$ cat src/rtl/flash_scheduler.sv
// flash_scheduler: arbitrates PLAY/ECHO/FAIL requesters for the four colour LEDs and times each flash.
// Defining FLASH_BUZZER_EN adds the square-wave tone output and its divider.
module flash_scheduler #(
    parameter int unsigned BASE_TICKS = 25_000_000,
    parameter int unsigned STEP_TICKS = 3_000_000,
    parameter int unsigned MIN_TICKS  = 5_000_000,
    parameter int unsigned SPEED_W    = 3
`ifdef FLASH_BUZZER_EN
    ,
    parameter int unsigned TONE_BASE  = 25_000
`endif
) (
    input  logic               clk,
    input  logic               reset,
    input  logic [SPEED_W-1:0] speed,
    input  logic               play_req,
    input  logic [1:0]         play_colour,
    output logic               play_gnt,
    output logic               play_done,
    input  logic               echo_req,
    input  logic [1:0]         echo_colour,
    output logic               echo_gnt,
    input  logic               fail_req,
    input  logic [1:0]         fail_colour,
    output logic               fail_done,
    output logic [3:0]         led,
    output logic               pulse,
    output logic               busy
`ifdef FLASH_BUZZER_EN
    ,
    output logic               tone
`endif
);

    localparam int unsigned CNT_W = 26;
    localparam logic [CNT_W-1:0] FAIL_ON_LOAD  = CNT_W'(BASE_TICKS - 1);
    localparam logic [CNT_W-1:0] FAIL_OFF_LOAD = CNT_W'((BASE_TICKS >> 1) - 1);

    typedef enum logic [2:0] {
        S_IDLE     = 3'd0,
        S_PLAY_ON  = 3'd1,
        S_PLAY_GAP = 3'd2,
        S_ECHO     = 3'd3,
        S_FAIL_ON  = 3'd4,
        S_FAIL_OFF = 3'd5
    } state_t;

    state_t             state_q, state_d;
    logic [CNT_W-1:0]   cnt_q, cnt_d;
    logic [1:0]         flash_q, flash_d;
    logic [1:0]         colour_q, colour_d;
    logic [SPEED_W-1:0] speed_q, speed_d;

    logic       lit_c, timed_c;
    logic [3:0] led_d;
    logic       pulse_d, play_gnt_d, play_done_d, echo_gnt_d, fail_done_d, busy_d;

    // ON duration in signed wide arithmetic so a large speed clamps instead of wrapping
    function automatic logic [CNT_W-1:0] on_ticks(input logic [SPEED_W-1:0] s);
        longint t;
        t = longint'(BASE_TICKS) - longint'(s) * longint'(STEP_TICKS);
        if (t < longint'(MIN_TICKS)) begin
            t = longint'(MIN_TICKS);
        end
        return CNT_W'(t);
    endfunction

`ifdef FLASH_BUZZER_EN
    localparam int unsigned TONE_W = $clog2(TONE_BASE * 8) + 1;
    logic [TONE_W-1:0] tone_div_q, tone_div_d, tone_half_c;
    logic              tone_d;
`endif

    // State register, datapath captures and registered outputs
    always_ff @(posedge clk or negedge reset) begin
        if (!reset) begin
            state_q   <= S_IDLE;
            cnt_q     <= '0;
            flash_q   <= '0;
            colour_q  <= '0;
            speed_q   <= '0;
            led       <= '0;
            pulse     <= 1'b0;
            play_gnt  <= 1'b0;
            play_done <= 1'b0;
            echo_gnt  <= 1'b0;
            fail_done <= 1'b0;
            busy      <= 1'b0;
`ifdef FLASH_BUZZER_EN
            tone       <= 1'b0;
            tone_div_q <= '0;
`endif
        end else begin
            state_q   <= state_d;
            cnt_q     <= cnt_d;
            flash_q   <= flash_d;
            colour_q  <= colour_d;
            speed_q   <= speed_d;
            led       <= led_d;
            pulse     <= pulse_d;
            play_gnt  <= play_gnt_d;
            play_done <= play_done_d;
            echo_gnt  <= echo_gnt_d;
            fail_done <= fail_done_d;
            busy      <= busy_d;
`ifdef FLASH_BUZZER_EN
            tone       <= tone_d;
            tone_div_q <= tone_div_d;
`endif
        end
    end

    // Next state: fixed-priority grant from IDLE, then down-counted phases
    always_comb begin
        state_d  = state_q;
        cnt_d    = cnt_q;
        flash_d  = flash_q;
        colour_d = colour_q;
        speed_d  = speed_q;
        case (state_q)
            S_IDLE: begin
                if (fail_req) begin
                    state_d  = S_FAIL_ON;
                    colour_d = fail_colour;
                    flash_d  = '0;
                    cnt_d    = FAIL_ON_LOAD;
                end else if (play_req) begin
                    state_d  = S_PLAY_ON;
                    colour_d = play_colour;
                    speed_d  = speed;
                    cnt_d    = on_ticks(speed) - CNT_W'(1);
                end else if (echo_req) begin
                    state_d  = S_ECHO;
                    colour_d = echo_colour;
                    cnt_d    = '0;
                end
            end
            S_PLAY_ON: begin
                if (cnt_q == '0) begin
                    state_d = S_PLAY_GAP;
                    cnt_d   = (on_ticks(speed_q) >> 1) - CNT_W'(1);
                end else begin
                    cnt_d = cnt_q - CNT_W'(1);
                end
            end
            S_PLAY_GAP: begin
                if (cnt_q == '0) begin
                    state_d = S_IDLE;
                end else begin
                    cnt_d = cnt_q - CNT_W'(1);
                end
            end
            S_ECHO: begin
                if (!echo_req) begin
                    state_d = S_IDLE;
                end
            end
            S_FAIL_ON: begin
                if (cnt_q == '0) begin
                    state_d = S_FAIL_OFF;
                    cnt_d   = FAIL_OFF_LOAD;
                end else begin
                    cnt_d = cnt_q - CNT_W'(1);
                end
            end
            S_FAIL_OFF: begin
                if (cnt_q == '0) begin
                    if (flash_q == 2'd2) begin
                        state_d = S_IDLE;
                    end else begin
                        state_d = S_FAIL_ON;
                        flash_d = flash_q + 2'd1;
                        cnt_d   = FAIL_ON_LOAD;
                    end
                end else begin
                    cnt_d = cnt_q - CNT_W'(1);
                end
            end
            default: begin
                state_d = S_IDLE;
                cnt_d   = '0;
            end
        endcase
    end

    // Output values for the coming cycle, derived from the next state
    always_comb begin
        led_d       = '0;
        lit_c       = (state_d == S_PLAY_ON) || (state_d == S_ECHO) || (state_d == S_FAIL_ON);
        timed_c     = (state_d == S_PLAY_ON) || (state_d == S_PLAY_GAP) ||
                      (state_d == S_FAIL_ON) || (state_d == S_FAIL_OFF);
        if (lit_c) begin
            led_d = 4'b0001 << colour_d;
        end
        pulse_d     = timed_c && (cnt_d == '0);
        play_gnt_d  = (state_q == S_IDLE) && (state_d == S_PLAY_ON);
        play_done_d = (state_d == S_PLAY_GAP) && (cnt_d == '0);
        echo_gnt_d  = (state_d == S_ECHO);
        fail_done_d = (state_d == S_FAIL_OFF) && (cnt_d == '0) && (flash_d == 2'd2);
        busy_d      = (state_d != S_IDLE);
`ifdef FLASH_BUZZER_EN
        // Tone starts high on every lit-phase entry, then toggles each half-period
        tone_half_c = TONE_W'(TONE_BASE) << colour_d;
        tone_d      = 1'b0;
        tone_div_d  = '0;
        if (lit_c) begin
            if (state_d != state_q) begin
                tone_d     = 1'b1;
                tone_div_d = tone_half_c - TONE_W'(1);
            end else if (tone_div_q == '0) begin
                tone_d     = ~tone;
                tone_div_d = tone_half_c - TONE_W'(1);
            end else begin
                tone_d     = tone;
                tone_div_d = tone_div_q - TONE_W'(1);
            end
        end
`endif
    end

endmodule

$ cat config.mk
export PLATFORM = asap7
export DESIGN_NAME = flash_scheduler
export DESIGN_NICKNAME = d
export VERILOG_FILES = /design/src/rtl/flash_scheduler.sv
export SDC_FILE = /design/constraint.sdc
export NUM_CORES = 1
export LEC_CHECK = 0
export BUFFER_PORTS_ARGS = -buffer_cell BUFx2_ASAP7_75t_R
export CELL_PAD_IN_SITES_DETAIL_PLACEMENT = 1
export CELL_PAD_IN_SITES_GLOBAL_PLACEMENT = 1
export CORE_UTILIZATION = 45
export CORNER = TC
export DETAILED_ROUTE_END_ITERATION = 16
export HOLD_SLACK_MARGIN = 2.0
export PLACE_DENSITY_LB_ADDON = 0.1
export SYNTH_ARGS = -nofsm -noshare
export SYNTH_HDL_FRONTEND = slang
export SYNTH_SLANG_ARGS = --single-unit
$ cat constraint.sdc
# times in ps, capacitances in fF
create_clock -name clk -period 400 [get_ports clk]
set_clock_uncertainty 10 [all_clocks]
set_input_delay 40 -clock clk [delete_from_list [all_inputs] [get_ports clk]]
set_output_delay 40 -clock clk [all_outputs]
set_load 2 [all_outputs]
$ cat asap7_excerpts/config.mk
# From asap7/config.mk (excerpt)
# The design's config.mk overrides what is set with ?=.
export DONT_USE_CELLS          = *x1p*_ASAP7* *xp*_ASAP7*
export DONT_USE_CELLS          += SDF* ICG*
export MIN_ROUTING_LAYER       ?= M2
export MIN_CLK_ROUTING_LAYER   ?= M4
export MAX_ROUTING_LAYER       ?= M7
$ cat asap7_excerpts/tech.lef
# From asap7/lef/asap7_tech_1x_201209.lef (excerpt)
LAYER M2
  TYPE ROUTING ;
  DIRECTION HORIZONTAL ;
  WIDTH 0.018 ;
  PITCH 0.045 0.036 ;
END M2
LAYER M3
  TYPE ROUTING ;
  DIRECTION VERTICAL ;
  PITCH 0.036 ;
  WIDTH 0.018 ;
END M3
LAYER M4
  TYPE ROUTING ;
  DIRECTION HORIZONTAL ;
  PITCH 0.048 ;
  WIDTH 0.024 ;
END M4
LAYER M5
  TYPE ROUTING ;
  DIRECTION VERTICAL ;
  PITCH 0.048 ;
  WIDTH 0.024 ;
END M5
LAYER M6
  TYPE ROUTING ;
  DIRECTION HORIZONTAL ;
  PITCH 0.064 ;
  WIDTH 0.032 ;
END M6
LAYER M7
  TYPE ROUTING ;
  DIRECTION VERTICAL ;
  PITCH 0.064 ;
  WIDTH 0.032 ;
  TYPE ROUTING ;
  DIRECTION VERTICAL ;
END M7
# From asap7/lef/asap7sc7p5t_28_R_1x_220121a.lef (excerpt)
SITE asap7sc7p5t
  CLASS CORE ;
  SIZE 0.054 BY 0.270 ;
END asap7sc7p5t
$ cat asap7_excerpts/setRC.tcl
# From asap7/setRC.tcl (excerpt)
# kohm/um and fF/um, for estimates until the routed wires are extracted.
set_layer_rc -layer M2 -resistance 4.62311E-02 -capacitance 1.84542E-01
set_layer_rc -layer M3 -resistance 3.63251E-02 -capacitance 1.53955E-01
set_layer_rc -layer M4 -resistance 2.03083E-02 -capacitance 1.89434E-01
set_layer_rc -layer M5 -resistance 1.93005E-02 -capacitance 1.71593E-01
set_layer_rc -layer M6 -resistance 1.18619E-02 -capacitance 1.76146E-01
set_layer_rc -layer M7 -resistance 1.25311E-02 -capacitance 1.47030E-01
set_wire_rc -signal -resistance 3.23151E-02 -capacitance 1.73323E-01
set_wire_rc -clock -resistance 5.13971E-02 -capacitance 1.44549E-01
$ cat asap7_excerpts/cells.lib
/* An excerpt, not the whole library; the values are those that the flow read. It holds, for a
   selection of cell families, the type with the most instances after synthesis of the first run. It
   also covers part of the worst setup path after synthesis of the first run. Delay tables are given
   for some arcs of that path, cut to the rows and columns near its slews and loads. Of an arc's
   conditions, only those that set its delay on the path are kept. The other tables are samples, cut
   to their first index points. All files have the units and conditions of the first. Everything
   else is left out. */
/* asap7/lib/NLDM/asap7sc7p5t_AO_RVT_TT_nldm_211120.lib.gz */
library (asap7sc7p5t_AO_RVT_TT_nldm_211120) {
  delay_model : table_lookup;
  capacitive_load_unit (1,ff);
  leakage_power_unit : "1pW";
  time_unit : "1ps";
  voltage_unit : "1V";
  nom_temperature : 25;
  nom_voltage : 0.7;
  operating_conditions (PVT_0P7V_25C) {
    process : 1;
    temperature : 25;
    voltage : 0.7;
  }
  lu_table_template (delay_template_7x7_x1) {
    variable_1 : input_net_transition;
    variable_2 : total_output_net_capacitance;
  }
  cell (AO221x1_ASAP7_75t_R) {
    area : 0.1458;
    pin (Y) {
      direction : output;
      function : "(A1 * A2) + (B1 * B2) + (C)";
      max_capacitance : 46.08;
      timing () {
        related_pin : "B1";
        timing_sense : positive_unate;
        timing_type : combinational;
        when : "(A1 * !A2 * B2 * !C)";
        cell_fall (delay_template_7x7_x1) {
          index_1 ("10, 20");
          index_2 ("0.72, 1.44");
          values ( \
            "28.1389, 31.7204", \
            "30.8034, 34.3809" \
          );
        }
      }
    }
    pin (A1) {
      direction : input;
      capacitance : 0.47191;
    }
    pin (A2) {
      direction : input;
      capacitance : 0.437606;
    }
    pin (B1) {
      direction : input;
      capacitance : 0.517836;
    }
    pin (B2) {
      direction : input;
      capacitance : 0.484954;
    }
    pin (C) {
      direction : input;
      capacitance : 0.481658;
    }
  }
}
/* asap7/lib/NLDM/asap7sc7p5t_INVBUF_RVT_TT_nldm_220122.lib.gz */
library (asap7sc7p5t_INVBUF_RVT_TT_nldm_211120) {
  lu_table_template (delay_template_7x7_x1) {
    variable_1 : input_net_transition;
    variable_2 : total_output_net_capacitance;
  }
  cell (BUFx3_ASAP7_75t_R) {
    area : 0.08748;
    pin (Y) {
      direction : output;
      function : "A";
      max_capacitance : 92.16;
      timing () {
        related_pin : "A";
        timing_sense : positive_unate;
        timing_type : combinational;
        cell_fall (delay_template_7x7_x1) {
          index_1 ("5, 10, 20");
          index_2 ("1.44, 2.88");
          values ( \
            "16.6395, 18.8667", \
            "18.3329, 20.5664", \
            "22.0225, 24.2364" \
          );
        }
      }
    }
    pin (A) {
      direction : input;
      capacitance : 0.62959;
    }
  }
  cell (BUFx6f_ASAP7_75t_R) {
    area : 0.1458;
    pin (Y) {
      direction : output;
      function : "A";
      max_capacitance : 184.32;
      timing () {
        related_pin : "A";
        timing_sense : positive_unate;
        timing_type : combinational;
        cell_rise (delay_template_7x7_x1) {
          index_1 ("5, 10, 20");
          index_2 ("5.76, 11.52");
          values ( \
            "17.1104, 21.3629", \
            "18.8364, 23.095", \
            "22.1322, 26.3731" \
          );
        }
      }
    }
    pin (A) {
      direction : input;
      capacitance : 1.20287;
    }
  }
  cell (INVx1_ASAP7_75t_R) {
    area : 0.04374;
    leakage_power () {
      value : 51.1588;
    }
    pin (Y) {
      direction : output;
      function : "!A";
      max_capacitance : 46.08;
    }
    pin (A) {
      direction : input;
      capacitance : 0.619928;
    }
  }
}
/* asap7/lib/NLDM/asap7sc7p5t_SEQ_RVT_TT_nldm_220123.lib */
library (asap7sc7p5t_SEQ_RVT_TT_nldm_220123) {
  lu_table_template (delay_template_7x7) {
    variable_1 : input_net_transition;
    variable_2 : total_output_net_capacitance;
  }
  power_lut_template (passive_power_template_7x1) {
    variable_1 : input_transition_time;
  }
  cell (DFFASRHQNx1_ASAP7_75t_R) {
    area : 0.37908;
    leakage_power () {
      value : 288.555;
    }
    pin (QN) {
      direction : output;
      function : "IQN";
      max_capacitance : 46.08;
      timing () {
        related_pin : "CLK";
        timing_sense : non_unate;
        timing_type : rising_edge;
        cell_rise (delay_template_7x7) {
          index_1 ("5, 10, 20");
          index_2 ("1.44, 2.88, 5.76");
          values ( \
            "56.4726, 65.0016, 79.1087", \
            "58.1956, 66.7304, 80.8384", \
            "61.5683, 70.0939, 84.197" \
          );
        }
      }
    }
    pin (CLK) {
      direction : input;
      capacitance : 0.462899;
      internal_power () {
        when : "(!D * !RESETN * !SETN * !QN)";
        rise_power (passive_power_template_7x1) {
          index_1 ("5, 10");
          values ( \
            "0.267014, 0.264108" \
          );
        }
      }
    }
    pin (D) {
      direction : input;
      capacitance : 0.561679;
    }
    pin (RESETN) {
      direction : input;
      capacitance : 0.73979;
    }
    pin (SETN) {
      direction : input;
      capacitance : 1.07945;
    }
    ff (IQN,IQNN) {
      clear : "!SETN";
      clocked_on : "CLK";
      next_state : "!D";
      preset : "!RESETN";
    }
  }
}
/* asap7/lib/NLDM/asap7sc7p5t_SIMPLE_RVT_TT_nldm_211120.lib.gz */
library (asap7sc7p5t_SIMPLE_RVT_TT_nldm_211120) {
  lu_table_template (delay_template_7x7_x1) {
    variable_1 : input_net_transition;
    variable_2 : total_output_net_capacitance;
  }
  power_lut_template (power_template_7x7_x1) {
    variable_1 : input_transition_time;
    variable_2 : total_output_net_capacitance;
  }
  cell (AND4x1_ASAP7_75t_R) {
    area : 0.10206;
    pin (Y) {
      direction : output;
      function : "(A * B * C * D)";
      max_capacitance : 46.08;
      timing () {
        related_pin : "A";
        timing_sense : positive_unate;
        timing_type : combinational;
        cell_rise (delay_template_7x7_x1) {
          index_1 ("5, 10, 20");
          index_2 ("2.88, 5.76");
          values ( \
            "37.5555, 49.8117", \
            "38.6715, 50.9295", \
            "41.2806, 53.5437" \
          );
        }
      }
    }
    pin (A) {
      direction : input;
      capacitance : 0.59462;
    }
    pin (B) {
      direction : input;
      capacitance : 0.552521;
    }
    pin (C) {
      direction : input;
      capacitance : 0.549304;
    }
    pin (D) {
      direction : input;
      capacitance : 0.567779;
    }
  }
  cell (NAND2x1_ASAP7_75t_R) {
    area : 0.08748;
    leakage_power () {
      value : 91.2355;
    }
    pin (Y) {
      direction : output;
      function : "(!A) + (!B)";
      max_capacitance : 46.08;
      internal_power () {
        related_pin : "B";
        rise_power (power_template_7x7_x1) {
          index_1 ("5, 10, 20");
          index_2 ("0.72, 1.44");
          values ( \
            "0.193895, 0.201608", \
            "0.186267, 0.19231", \
            "0.178721, 0.183319" \
          );
        }
      }
    }
    pin (A) {
      direction : input;
      capacitance : 0.990183;
    }
    pin (B) {
      direction : input;
      capacitance : 0.990331;
    }
  }
  cell (XNOR2x2_ASAP7_75t_R) {
    area : 0.16038;
    pin (Y) {
      direction : output;
      function : "(A * B) + (!A * !B)";
      max_capacitance : 92.16;
      timing () {
        related_pin : "B";
        timing_sense : negative_unate;
        timing_type : combinational;
        when : "!A";
        cell_fall (delay_template_7x7_x1) {
          index_1 ("40, 80");
          index_2 ("1.44, 2.88, 5.76");
          values ( \
            "42.1618, 45.8018, 51.7357", \
            "47.7911, 51.4048, 57.3205" \
          );
        }
      }
    }
    pin (A) {
      direction : input;
      capacitance : 0.972655;
    }
    pin (B) {
      direction : input;
      capacitance : 0.940348;
    }
  }
}
# == The excerpt's cells in the synthesized netlist of the first run ==
# synth_cell_usage
cell,count,area_um2
INVx1,58,2.537
DFFASRHQNx1,46,17.438
NAND2x1,42,3.674
AND4x1,27,2.756
XNOR2x2,12,1.925
BUFx3,6,0.525
AO221x1,4,0.583
BUFx6f,3,0.437
types not in the excerpt (33),300,31.012
total,498,60.886

# == Slew, load and delay along the worst setup path after synthesis of the first run ==
# Ideal clock, no wire load.
# synth_launch
path_kind,register to register
launch_clk_at_ps,0.0
# synth_path_arcs
cell,arc,edge_in_out,input_slew_ps,fanout,load_fF,cell_delay_ps,out_arrival_ps
DFFASRHQNx1,CLK to QN,rise to rise,0.0,6,4.68,72.1,72.1
AND4x1,D to Y,rise to rise,54.3,1,1.20,38.9,111.0
BUFx6f,A to Y,rise to rise,19.4,10,7.84,23.5,134.4
AND4x1,A to Y,rise to rise,15.9,6,4.94,49.0,183.4
XNOR2x2,B to Y,rise to fall,50.2,3,1.45,43.6,227.0
AO32x1,B1 to Y,fall to fall,12.6,1,0.52,29.3,256.3
AO221x1,B1 to Y,fall to fall,10.8,1,0.63,27.9,284.2
BUFx3,A to Y,fall to fall,11.6,2,1.44,18.9,303.2
AOI211x1,B to Y,fall to rise,8.2,1,0.57,12.8,316.0
AND4x1,D to Y,rise to rise,18.8,3,1.66,37.1,353.1
AND4x2,C to Y,rise to rise,22.9,1,0.56,35.9,389.0
# synth_capture
arrival_ps,389.0
required_ps,368.3
setup_slack_ps,-20.7

==> results of run 1 <==
==> sequential cells by signal, summed over array words and instances (netlist names), 2 cells and up <==
| register | count |
|---|---|
| speed_q | 3 |
| flash_q | 2 |
| colour_q | 2 |
| cnt_q | 26 |
| led | 4 |
| state_q | 3 |
==> final timing paths <==
| kind | endpoint | slack (ps) | depth (start not counted) |
|---|---|---|---|
| max in group asynchronous | pulse$_DFF_PN0_ | 329 | 1 |
| min in group clk | echo_gnt$_DFF_PN0_ | 7 | 2 |
| min reg2reg | colour_q[1]$_DFF_PN0_ | 70 | 2 |
| max | pulse$_DFF_PN0_ | -9 | 10 |
| max reg2reg | pulse$_DFF_PN0_ | -9 | 10 |
| min | cnt_q[11]$_DFF_PN0_ | 4 | 1 |
==> kinds of logic after synthesis <==
| family | Yosys count | share of synthesized area (%) |
|---|---|---|
| AND/OR/NAND/NOR | 212 | 32.7 |
| XOR/XNOR | 17 | 4.48 |
| AO/OA/AOI/OAI | 130 | 25.4 |
| flip-flops | 46 | 28.6 |
| other | 1 | 0.0718 |
| buffers and inverters | 92 | 8.72 |
==> metrics by stage <==
stage / area (µm²) / setup slack, ps / power, W / std cells / setup TNS [ps]
floorplan: 62.9 / -14.4 / 0.000585 / 543 / -43.1
global placement: 73.3 / -15.5 / 0.000749 / 713 / -44.9
detailed placement: 73.3 / -20.0 / 0.000755 / 713 / -58.7
CTS: 75.2 / -8.50 / 0.000852 / 729 / -25.3
global route: 75.8 / -14.2 / 0.000896 / 733 / -41.2
finish: 75.8 / -9.44 / 0.000870 / 733 / -26.8
==> metal layers <==
layer / up-vias / share of wire [%] / wire [µm]
M4: 33 / 14 / 264
M5: 2 / 1.9 / 37
M3: 486 / 50 / 980
M2: 3134 / 34 / 655
M7: - / 0 / 0
M6: 0 / 0.26 / 5
M1: 2042 / - / -
==> final cells by class <==
cell class | count | area [µm²]
fill | 1030 | 55.3
multi-input combinational | 360 | 38.6
sequential | 46 | 17.4
timing repair buffer | 130 | 11.7
inverter | 59 | 2.61
tap | 84 | 2.45
tie | 46 | 2.01
clock buffer | 8 | 0.962
==> power by group through the flow <==
stage	Clock [W]	Sequential, W	Combinational, W
3_3_place_gp	0	0.000209	0.000540
5_1_grt	0.0000929	0.000210	0.000593
3_5_place_dp	0	0.000211	0.000544
4_1_cts	0.0000892	0.000208	0.000555
6_report	0.0000872	0.000207	0.000576
2_1_floorplan	0	0.000215	0.000370
==> Yosys cell counts, types with 3 or more instances <==
cell,number,share of area [%]
AO22x1,5,1.1
OR3x1,24,3.4
AND4x2,5,0.96
AND3x1,26,3.7
AND4x1,27,4.5
OR4x1,8,1.3
XOR2x2,5,1.3
OR2x2,11,1.6
OA211x2,13,2.5
OR5x1,3,0.57
NAND2x1,42,6.0
XNOR2x2,12,3.2
NOR2x1,18,2.6
INVx1,58,4.2
AO32x1,16,3.1
AND5x1,8,1.5
OAI21x1,8,1.5
DFFASRHQNx1,46,29
BUFx2,24,2.9
AOI221x1,3,1.0
AOI21x1,9,1.7
AO221x1,4,0.96
AO21x1,40,5.7
OA21x2,14,2.3
BUFx6f,3,0.72
OA31x2,4,1.4
AO31x2,3,1.1
AND2x2,34,4.9
BUFx3,6,0.86
==> repair_timing <==
item / CTS / global route
endpoints found under the setup margin: 3 / 3
gates resized for setup: 4 / 6
hold endpoints to repair: 3 / 0
cloned: 1 / 0
pin swaps: 10 / 10
hold buffers: 3 / 0
setup buffers: 4 / 4
==> results list, run 1 <==
- Status: finished, violations left
- The checks that failed: negative setup slack.
- The number of antenna diodes in the final layout is 0.
* Worst Path Required: 433 ps
- Worst EP arrival: 442 ps
- Portion of total power attributed to the clock network: 10.0%
- Dpl hpwl: 1.58 mm
- Entering global routing, the biggest net connects 47 pins.
- GR peak layer: M2
- DRC Markers: 0
* Flip-flop and latch count after synthesis: 46
- The count of final hold-check violations is 0.
- TritonCTS clock tree: done
- Post-synthesis cell area: 60.9 µm²
- 24 I/O pins were placed.
- Top flip-flop cell by instance count after synthesis: DFFASRHQNx1
* Area enclosed by the die boundary: 186 µm²
* Area growth syn-to-layout: 24.4%
* Highest ir drop seen on vdd: 3.91 mV
* Tightest slew margin relative to the limit: 35.2%
- Initial DRC Count: 100
* Post-route ant nets: 0
- Count of distinct cell types in the synthesized netlist: 41
- For this run, the total global-route usage over all layers was measured as 12.9%.
- Once layout is complete, the utilization of the core stands at 57.8%.
- Setup violations remaining at the end of the flow were counted as 3.
- In the synthesized netlist the async set-or-reset flop fraction comes to 100%.
- The cell family contributing the most delay on the critical path is simple AND/OR/NAND/NOR gates.
- Reg-to-Reg Start: cnt_q[22]$_DFF_PN0_
- Power Dens Cells: 11,500 mW/mm²
- M3 track demand over resource in global routing: 27.6%
- The clock passes through at most 2 buffers.
* Synthesized instance count: 498
- In this run, flip-flops and latches consume 23.8% of the power.
* Cells along the critical path: AND5x2 -> NAND2x1 -> OR4x1 -> BUFx6f -> BUFx3 -> OR3x1 -> OA211x2 -> AND3x1 -> AND4x1 -> AND4x2
- Most common cell after layout, fill and taps aside: BUFx3
* Delay contributed by the slowest stage of the critical path: 74 ps
* Switching Fraction: 41.5%
* M2 Resource Use GR: 28.7%
- Tmin final: 409 ps
* Total CTS buffers: 5
- H-tree lvl count: 2
- Along the worst path, the maximum fanout reaches 6.
* Mean instance size in the synthesized netlist: 0.122 µm²
- Final Wtd Congestion: 0.681
- Kind of critical path: reg2reg
* Max stage delay cell, worst path: DFFASRHQNx1
- FP Rows: 42
- Number of global-route vias before repair: 5,045
* Vias per cell: 7.77
* Start point of the critical path: cnt_q[22]$_DFF_PN0_
* Wire length reported by the detailed router: 1.94 mm
- For this run, the detailed router's first-pass iteration total came to 4.
* Final worst setup slack: -9.44 ps
* Proportion of layout cells with a drive suffix above 1: 39.6%
- Detailed-route via count: 5,697
- Number of warnings issued by yosys: 1
- The first global-routing pass estimated 2.87 mm of wire.
- The tree built by TritonCTS fans out to 46 sinks.
- Number of buffers inserted by port buffering: 23
- The internal portion of the total power is 0.000509 W.
- CTS clk-pin slew, worst paths: 26 ps
* Leakage power: 67.6 nW
- Die Span Y: 13.6 µm
- Together, buffers and inverters on the worst path number 2.
- Post-Route Hold Slack: 3.93 ps
- The initial utilization of the core area, before any placement, comes to 46.5%.
- Of the available clock period, the critical path in the final layout requires 102%.
* Switch Pwr: 0.000361 W
- At the pin with the least slew margin, the transition time is 207 ps.
- Sequential cells were found to cover 28.6% of the synthesized design area.
- Most used cells in the layout excluding fill and tap cells: 92 x BUFx3, 57 x INVx1, 46 x DFFASRHQNx1, 46 x TIEHIx1, 41 x NAND2x1
- RSZ-0062 raised after global routing: true
* Type of element launching the critical path: register
- The tree is rooted in a BUFx4.
* CP endpoint kind: register
* Total congestion overflow: 0
- After detailed routing, the average wire length per cell comes to 2.65 µm.
- Comb power frac: 66.2%
- Number of max-capacitance violations reported: 0
* Total core area: 131 µm²
* X dimension of the die: 13.6 µm
* Final Slew Violations: 0
* Global routing usage on M4: 3.94%
* Clock latency of the later-clocked register in the worst-skew pair: 60 ps
- At the end of the flow, the number of nets in the layout was 662.
- The tightest min-delay check is of the in2async type.
- F_max: 2440 MHz
(Power assumes the default switching activity.)
==> run 2, diff against run 1 <==
==> constraint.sdc (replaced) <==
# times in ps, capacitances in fF
create_clock -name clk -period 400 [get_ports clk]
set_clock_uncertainty 10 [all_clocks]
set_input_delay 20 -clock clk [delete_from_list [all_inputs] [get_ports clk]]
set_output_delay 20 -clock clk [all_outputs]
set_load 2 [all_outputs]
==> run 2 against run 1 <==
Against the previous run:
- the flow finishes with violations (negative hold slack, negative setup slack)
- core utilization is 1.4 points higher
- first-iteration DRC count is 37% higher
- sequential share of layout area down 0.55 points
==> results list, run 2 (synthesis results as in run 1) <==
* Status: finished, violations left (unchanged)
* Violated checks: negative hold slack, negative setup slack (was negative setup slack)
- GR peak layer: M3 (was M2)
* Count of filler cells inserted in the layout: 1,050 (was 1,030)
- Hold Vio Cnt, Final: 1 (was 0)
* M3 track demand over resource in global routing: 28.8% (was 27.6%)
- Share of total power in sequential cells: 23.5% (was 23.8%)
- The max-slew headroom at the worst pin was 35.4% (was 35.2%).
* Worst Path Required: 434 ps (was 433 ps)
- The floorplan core area was 131 µm² (unchanged).
- Portion of total power attributed to the clock network: 9.1% (was 10.0%)
- Most used cells in the layout excluding fill and tap cells: 105 x BUFx3, 56 x INVx1, 46 x DFFASRHQNx1, 46 x TIEHIx1 (was 92 x BUFx3, 57 x INVx1, 46 x DFFASRHQNx1, 46 x TIEHIx1, 41 x NAND2x1)
- The chip height was 13.6 µm (unchanged).
* Most common cell after layout, fill and taps aside: BUFx3 (unchanged)
- Vias per cell: 7.73 (was 7.77)
- The number of vias after detailed routing came to 5,815 (was 5,697).
* Post-route ant nets: 0 (unchanged)
- The actual slew at the worst max-slew pin is 207 ps (about the same).
- Largest registers: cnt_q (26), led (4) (unchanged)
* Internal power: 0.000510 W (was 0.000509 W)
- Wire length reported by the detailed router: 1.99 mm (was 1.94 mm)
* Highest ir drop seen on vdd: 4.14 mV (was 3.91 mV)
- Total congestion overflow: 0 (unchanged)
- The clock tree from TritonCTS was done (unchanged).
- Area enclosed by the die boundary: 186 µm² (unchanged)
- The count of endpoints failing setup in the final report came to 3 (unchanged).
* # nets final: 681 (was 662)
* Proportion of layout cells with a drive suffix above 1: 42.4% (was 39.6%)
- Effective utilization at floorplan: 46.5% (unchanged)
* Diodes inserted: 0 (unchanged)
- Aggregate global-route resource usage: 13.1% (was 12.9%)
* Final instance count without filler cells: 752 (was 733)
* CP endpoint kind: register (unchanged)
- The maximum frequency from static timing analysis came to 2440 MHz (about the same).
- I/O Pins: 24 (unchanged)
- Tmin final: 410 ps (was 409 ps)
- The ratio of total power to cell area was 11,400 mW/mm² (was 11,500 mW/mm²).
- Post-Route Hold Slack: -0.342 ps (was 3.93 ps)
- The switching component of the power was 0.000376 W (was 0.000361 W).
- The maximum fanout count along the critical path was 5 (was 6).
* Root Buffer Master: BUFx4 (unchanged)
- Switching Fraction: 42.4% (was 41.5%)
- Final worst setup slack: -10.1 ps (was -9.44 ps)
* X dimension of the die: 13.6 µm (unchanged)
- Total CTS buffers: 5 (unchanged)
- The cell count after placement is 716 (was 713).
* Period utilisation layout: 103% (was 102%)
* Global routing usage on M4: 4.07% (was 3.94%)
* Worst EP arrival: 444 ps (was 442 ps)
* FP Rows: 42 (unchanged)
- Comb power frac: 67.3% (was 66.2%)
- Largest register FFs: 26 (unchanged)
* H-tree lvl count: 2 (unchanged)
- DP Worst Slack: -24.8 ps (was -20.0 ps)
- RSZ-0062 raised after global routing: true (unchanged).
- DRC Markers: 0 (unchanged)
- The worst hold-check path type was in2async (unchanged).
- Number of iterations in the first detailed-routing pass: 4 (unchanged)
* Dpl hpwl: 1.57 mm (was 1.58 mm)
- The startpoint type of the worst setup path is a register (unchanged).
- CTS Buffer Depth: 2 (unchanged)
- The routed length per instance came to 2.64 µm (was 2.65 µm).
* Final Wtd Congestion: 0.690 (was 0.681)
- The first-pass GRT wire length was 2.90 mm (was 2.87 mm).
* Kind of critical path: reg2reg (unchanged)
- The number of DRC markers after the initial detailed-route iteration came to 137 (was 100).
* Number of global-route vias before repair: 5,194 (was 5,045)
* Number of buffers inserted by port buffering: 23 (unchanged)
- The area added between synthesis and finish is 27.5% (was 24.4%).
- The M2 demand-to-capacity share in global routing came to 28.7% (about the same).
- Final Slew Violations: 0 (unchanged)
- Pin count of the biggest net entering global routing: 47 (unchanged)
- Number of max-capacitance violations reported: 0 (unchanged)
- The static power due to leakage is 70.1 nW (was 67.6 nW).
- The clock network latency to the later pin of the worst-skew pair came to 61 ps (was 60 ps).
- The clock sink total came to 46 (unchanged).
- CTS clk-pin slew, worst paths: 27 ps (was 26 ps)
- Register with the most flip-flops: cnt_q (unchanged)
run 2: cell count changes in the layout (fill, tap and decap cells not counted), moves of 2 or more:
| cell | delta |
|---|---|
| AND4x1 | -2 |
| AND4x2 | +2 |
| NAND2x1 | -2 |
| INVx3 | +2 |
| NAND2x2 | +2 |
| AND5x1 | -2 |
| BUFx2 | +7 |
| AND5x2 | +2 |
| BUFx6f | -2 |
| BUFx3 | +13 |
run 2: final cells by class:
cell class              count  area (µm²)  area share (%)
multi-input cells         360        39.1            50.4
flip-flops and latches     46        17.4            22.5
repair buffers            149        13.1            16.9
tie cells                  46        2.01            2.59
well taps                  84        2.45            3.16
inverters                  59        2.62            3.38
clock buffers               6       0.685           0.883
clock inverters             2       0.146           0.188
run 2: final timing paths:
check	slack, ps	start	end	depth (start not counted)
min in group clk	9	fail_req	state_q[2]$_DFF_PN0_	3
worst max-delay path	-10	cnt_q[24]$_DFF_PN0_	fail_done$_DFF_PN0_	9
worst min register to register	73	flash_q[1]$_DFF_PN0_	flash_q[1]$_DFF_PN0_	1
worst min-delay path	-0.3	reset	speed_q[0]$_DFFE_PN0P_	2
worst max register to register	-10	cnt_q[24]$_DFF_PN0_	fail_done$_DFF_PN0_	9
max in group asynchronous	335	reset	state_q[1]$_DFF_PN0_	2
run 2: stage by stage:
| step | util [%] | setup TNS (ps) | instance area [µm²] | hold WS, ps | total power [W] |
|---|---|---|---|---|---|
| after detailed placement | 56.0 | -72.3 | 73.4 | 48.9 | 0.000755 |
| after floorplan | - | -43.1 | 62.9 | -11.2 | 0.000585 |
| after CTS | 58.6 | -3.61 | 76.7 | 2.65 | 0.000863 |
| final | 59.2 | -30.1 | 77.6 | -0.342 | 0.000887 |
| after global placement | 56.0 | -72.6 | 73.4 | 48.9 | 0.000747 |
| after global routing | 59.2 | -38.9 | 77.6 | 3.38 | 0.000913 |
run 2: per-layer routing:
layer	wire, µm	vias up
M7	0	-
M6	3	0
M5	18	2
M4	252	33
M3	1040	433
M2	674	3267
M1	-	2080
run 2: timing repair:
action | 4_1_cts | 5_1_grt
setup endpoints to repair | 3 | 3
setup buffers | 10 | 6
resized for setup | 17 | 7
endpoints found under the hold margin | 54 | 0
hold buffers | 11 | 0
cloned | 1 | 0
pin swaps | 19 | 14
run 2: power groups by stage:
stage	Combinational, W	Sequential, W	Clock, W
global route	0.000615	0.000211	0.0000860
finish	0.000597	0.000209	0.0000810
detailed placement	0.000541	0.000214	0
global placement	0.000534	0.000212	0
CTS	0.000574	0.000207	0.0000818
floorplan	0.000370	0.000215	0
run 2: critical path, cell delays in order (launching register included):
cell         delay (ps)
DFFASRHQNx1          73
AND5x2               52
AND2x4               25
AND4x2               49
BUFx3                25
OR3x1                18
OR2x2                20
AND4x1               37
AND4x1               43
AND4x2               38
==> run 3, diff against run 2 <==
--- a/config.mk
+++ b/config.mk
@@ -14,4 +14,6 @@
 export HOLD_SLACK_MARGIN = 2.0
 export PLACE_DENSITY_LB_ADDON = 0.1
+export SKIP_CTS_REPAIR_TIMING = 1
+export SLEW_MARGIN = 20
 export SYNTH_ARGS = -nofsm -noshare
 export SYNTH_HDL_FRONTEND = slang
==> constraint.sdc (replaced) <==
# times in ps, capacitances in fF
create_clock -name clk -period 400 [get_ports clk]
set_clock_uncertainty 10 [all_clocks]
set_input_delay 40 -clock clk [delete_from_list [all_inputs] [get_ports clk]]
set_output_delay 40 -clock clk [all_outputs]
set_load 2 [all_outputs]
==> run 3 against run 2 <==
Against the previous run:
- the run ends with negative setup slack unresolved
- clock power rose by 7.9%
- final area shrank 2.4%
- maximum frequency down 1.6%
==> results list, run 3 (synthesis results as in run 1) <==
- The count of nets after finishing is 662 (was 681).
* Final Slew Violations: 0 (unchanged)
- The total negative setup slack is -47.7 ps (was -30.1 ps).
- Aggregate global-route resource usage: 12.7% (was 13.1%)
* Power Dens Cells: 11,500 mW/mm² (was 11,400 mW/mm²)
- The count of port buffers added during placement came to 23 (unchanged).
* Tmin final: 417 ps (was 410 ps)
- The routed length per instance came to 2.64 µm (about the same).
- Dpl hpwl: 1.58 mm (was 1.57 mm)
- I/O Pins: 24 (unchanged)
- Detailed-route via count: 5,686 (was 5,815)
* Tightest slew margin relative to the limit: 34.9% (was 35.4%)
* Most common cell after layout, fill and taps aside: BUFx3 (unchanged)
- The number of flip-flops under the largest register name was 26 (unchanged).
- FP Rows: 42 (unchanged)
* Share of total power in sequential cells: 23.9% (was 23.5%)
- Highest ir drop seen on vdd: 3.85 mV (was 4.14 mV)
- Worst Path Required: 432 ps (was 434 ps)
- # setup viols final: 3 (unchanged)
- The delay of the slowest cell on the worst path came to 73 ps (about the same).
- The chip height is 13.6 µm (unchanged).
- Largest registers: cnt_q (26), led (4) (unchanged).
- Global-route wire length before repair: 2.83 mm (was 2.90 mm)
- Portion of total power attributed to the clock network: 10.0% (was 9.1%)
- The deepest level of the CTS H-tree came to 2 (unchanged).
- Kind of critical path: reg2reg (unchanged)
- The iteration count of the initial detailed-routing pass was 4 (unchanged).
- The starting density of the core came to 46.5% (unchanged).
- Count of filler cells inserted in the layout: 1,030 (was 1,050)
- Hold Vio Cnt, Final: 0 (was 1)
- The final worst-path setup slack was -16.6 ps (was -10.1 ps).
* Final Wtd Congestion: 0.681 (was 0.690)
- The number of vias per cell after detailed routing is 7.76 (was 7.73).
* Switching Fraction: 41.6% (was 42.4%)
- M2 Wirelength: 673 µm (was 674 µm)
* Total CTS buffers: 5 (unchanged)
- The critical-path cell with the highest stage delay was DFFASRHQNx1 (unchanged).
- Detailed-routed wire length on M3: 980 µm (was 1.04 mm)
* Total congestion overflow: 0 (unchanged)
- Crit-path max FO: 5 (unchanged)
- CTS sink cnt: 46 (unchanged)
- The share of the core filled with cells is 57.8% (was 59.2%).
- Most used cells in the layout excluding fill and tap cells: 92 x BUFx3, 57 x INVx1, 46 x DFFASRHQNx1, 46 x TIEHIx1, 40 x NAND2x1 (was 105 x BUFx3, 56 x INVx1, 46 x DFFASRHQNx1, 46 x TIEHIx1).
- Routed wire length on M4: 245 µm (was 252 µm)
- The overall die area came to 186 µm² (unchanged).
- The worst hold-check path type is in2async (unchanged).
- Post-Route Hold Slack: 2.77 ps (was -0.342 ps)
- The total of max-cap violations is 0 (unchanged).
- The proportion of layout cells with a drive suffix above 1 is 39.4% (was 42.4%).
- The startpoint type of the worst setup path is a register (unchanged).
* Register with the most flip-flops: cnt_q (unchanged)
- Internal power: 0.000509 W (was 0.000510 W)
- Violated checks: negative setup slack (was negative hold slack, negative setup slack).
- Wire length reported by the detailed router: 1.93 mm (was 1.99 mm)
- The number of nets still failing antenna checks after routing is 0 (unchanged).
- TritonCTS clock tree: done (unchanged)
- The area added between synthesis and finish came to 24.4% (was 27.5%).
- The clock slew seen by the registers of the worst setup and hold paths was 27 ps (about the same).
- Leakage power: 67.4 nW (was 70.1 nW)
* Worst EP arrival: 449 ps (was 444 ps)
* RSZ-0062 raised after global routing: true (unchanged)
- Total core area: 131 µm² (unchanged)
- F_max: 2400 MHz (was 2440 MHz)
- The number of remaining DRC errors is 0 (unchanged).
- The antenna diode count is 0 (unchanged).
- Number of global-route vias before repair: 4,985 (was 5,194)
- Status: finished, violations left (unchanged).
- Cells along the critical path: BUFx3 -> AND4x1 -> AND4x2 -> XNOR2x2 -> AO32x1 -> AO221x1 -> AOI211x1 -> AND4x1 -> AND4x2 (was AND5x2 -> AND2x4 -> AND4x2 -> BUFx3 -> OR3x1 -> OR2x2 -> AND4x1 -> AND4x1 -> AND4x2)
- Root Buffer Master: BUFx4 (unchanged)
* Period utilisation layout: 104% (was 103%)
- The capturing element type of the critical path is a register (unchanged).
- The number of DRC markers after the initial detailed-route iteration came to 83 (was 137).
* Comb power frac: 66.1% (was 67.3%)
- Switch Pwr: 0.000362 W (was 0.000376 W)
- The clock network latency to the later pin of the worst-skew pair was 60 ps (was 61 ps).
- The maximum number of pins on one net before global-route repair was 47 (unchanged).
* X dimension of the die: 13.6 µm (unchanged)
- The actual slew at the worst max-slew pin was 208 ps (was 207 ps).
* CTS Buffer Depth: 2 (unchanged)
==> run 3: final cells by class <==
type,instances,area [µm²],share of cell area (%)
Clock buffer,8,0.962,1.27
Tap cell,84,2.45,3.23
Tie cell,46,2.01,2.66
Inverter,59,2.61,3.45
Multi-Input combinational cell,360,38.6,50.9
Timing Repair Buffer,130,11.7,15.4
Sequential cell,46,17.4,23.0
==> run 3: worst paths after layout <==
path                       slack, ps                     to  depth (start not counted)                   from
setup / recovery                 -17        pulse$_DFF_PN0_                          9    cnt_q[11]$_DFF_PN0_
hold / removal                     3    cnt_q[11]$_DFF_PN0_                          1                  reset
setup reg to reg                 -17        pulse$_DFF_PN0_                          9    cnt_q[11]$_DFF_PN0_
hold reg to reg                   70  colour_q[1]$_DFF_PN0_                          2  colour_q[1]$_DFF_PN0_
max in group asynchronous        329        pulse$_DFF_PN0_                          1                  reset
min in group clk                   9     echo_gnt$_DFF_PN0_                          2               echo_req
==> run 3: power groups by stage <==
stage	Sequential [W]	Combinational [W]	Clock, W
final	0.000208	0.000576	0.0000874
after global routing	0.000210	0.000594	0.0000929
after CTS	0.000208	0.000546	0.0000892
after detailed placement	0.000211	0.000544	0
after global placement	0.000209	0.000540	0
after floorplan	0.000215	0.000370	0
==> run 3: through the flow <==
stage	cell area, µm²	total power (W)	setup WS [ps]	instances
2_1_floorplan	62.9	0.000585	-14.4	543
3_3_place_gp	73.3	0.000749	-15.5	713
3_5_place_dp	73.3	0.000755	-20.0	713
4_1_cts	74.3	0.000843	-22.5	721
5_1_grt	75.7	0.000897	-17.2	733
6_report	75.7	0.000871	-16.6	733
==> run 3: worst max-delay path, delay by kind of cell (launching register included) <==
family | cells | cell delay, ps
AOI/OAI and AO/OA | 3 | 81
and+or+nand+nor | 4 | 160
xor gates and xnor gates | 1 | 42
DFF | 1 | 73
buffers and inverters | 1 | 29
==> run 3: routing by layer <==
metal	vias to the layer above	GRT usage (%)	part of all wire, %
M1	2042	-	-
M2	3173	28.5	35
M3	440	27.0	51
M4	25	3.83	13
M5	4	2.19	1.7
M6	2	0	0
M7	-	0	0
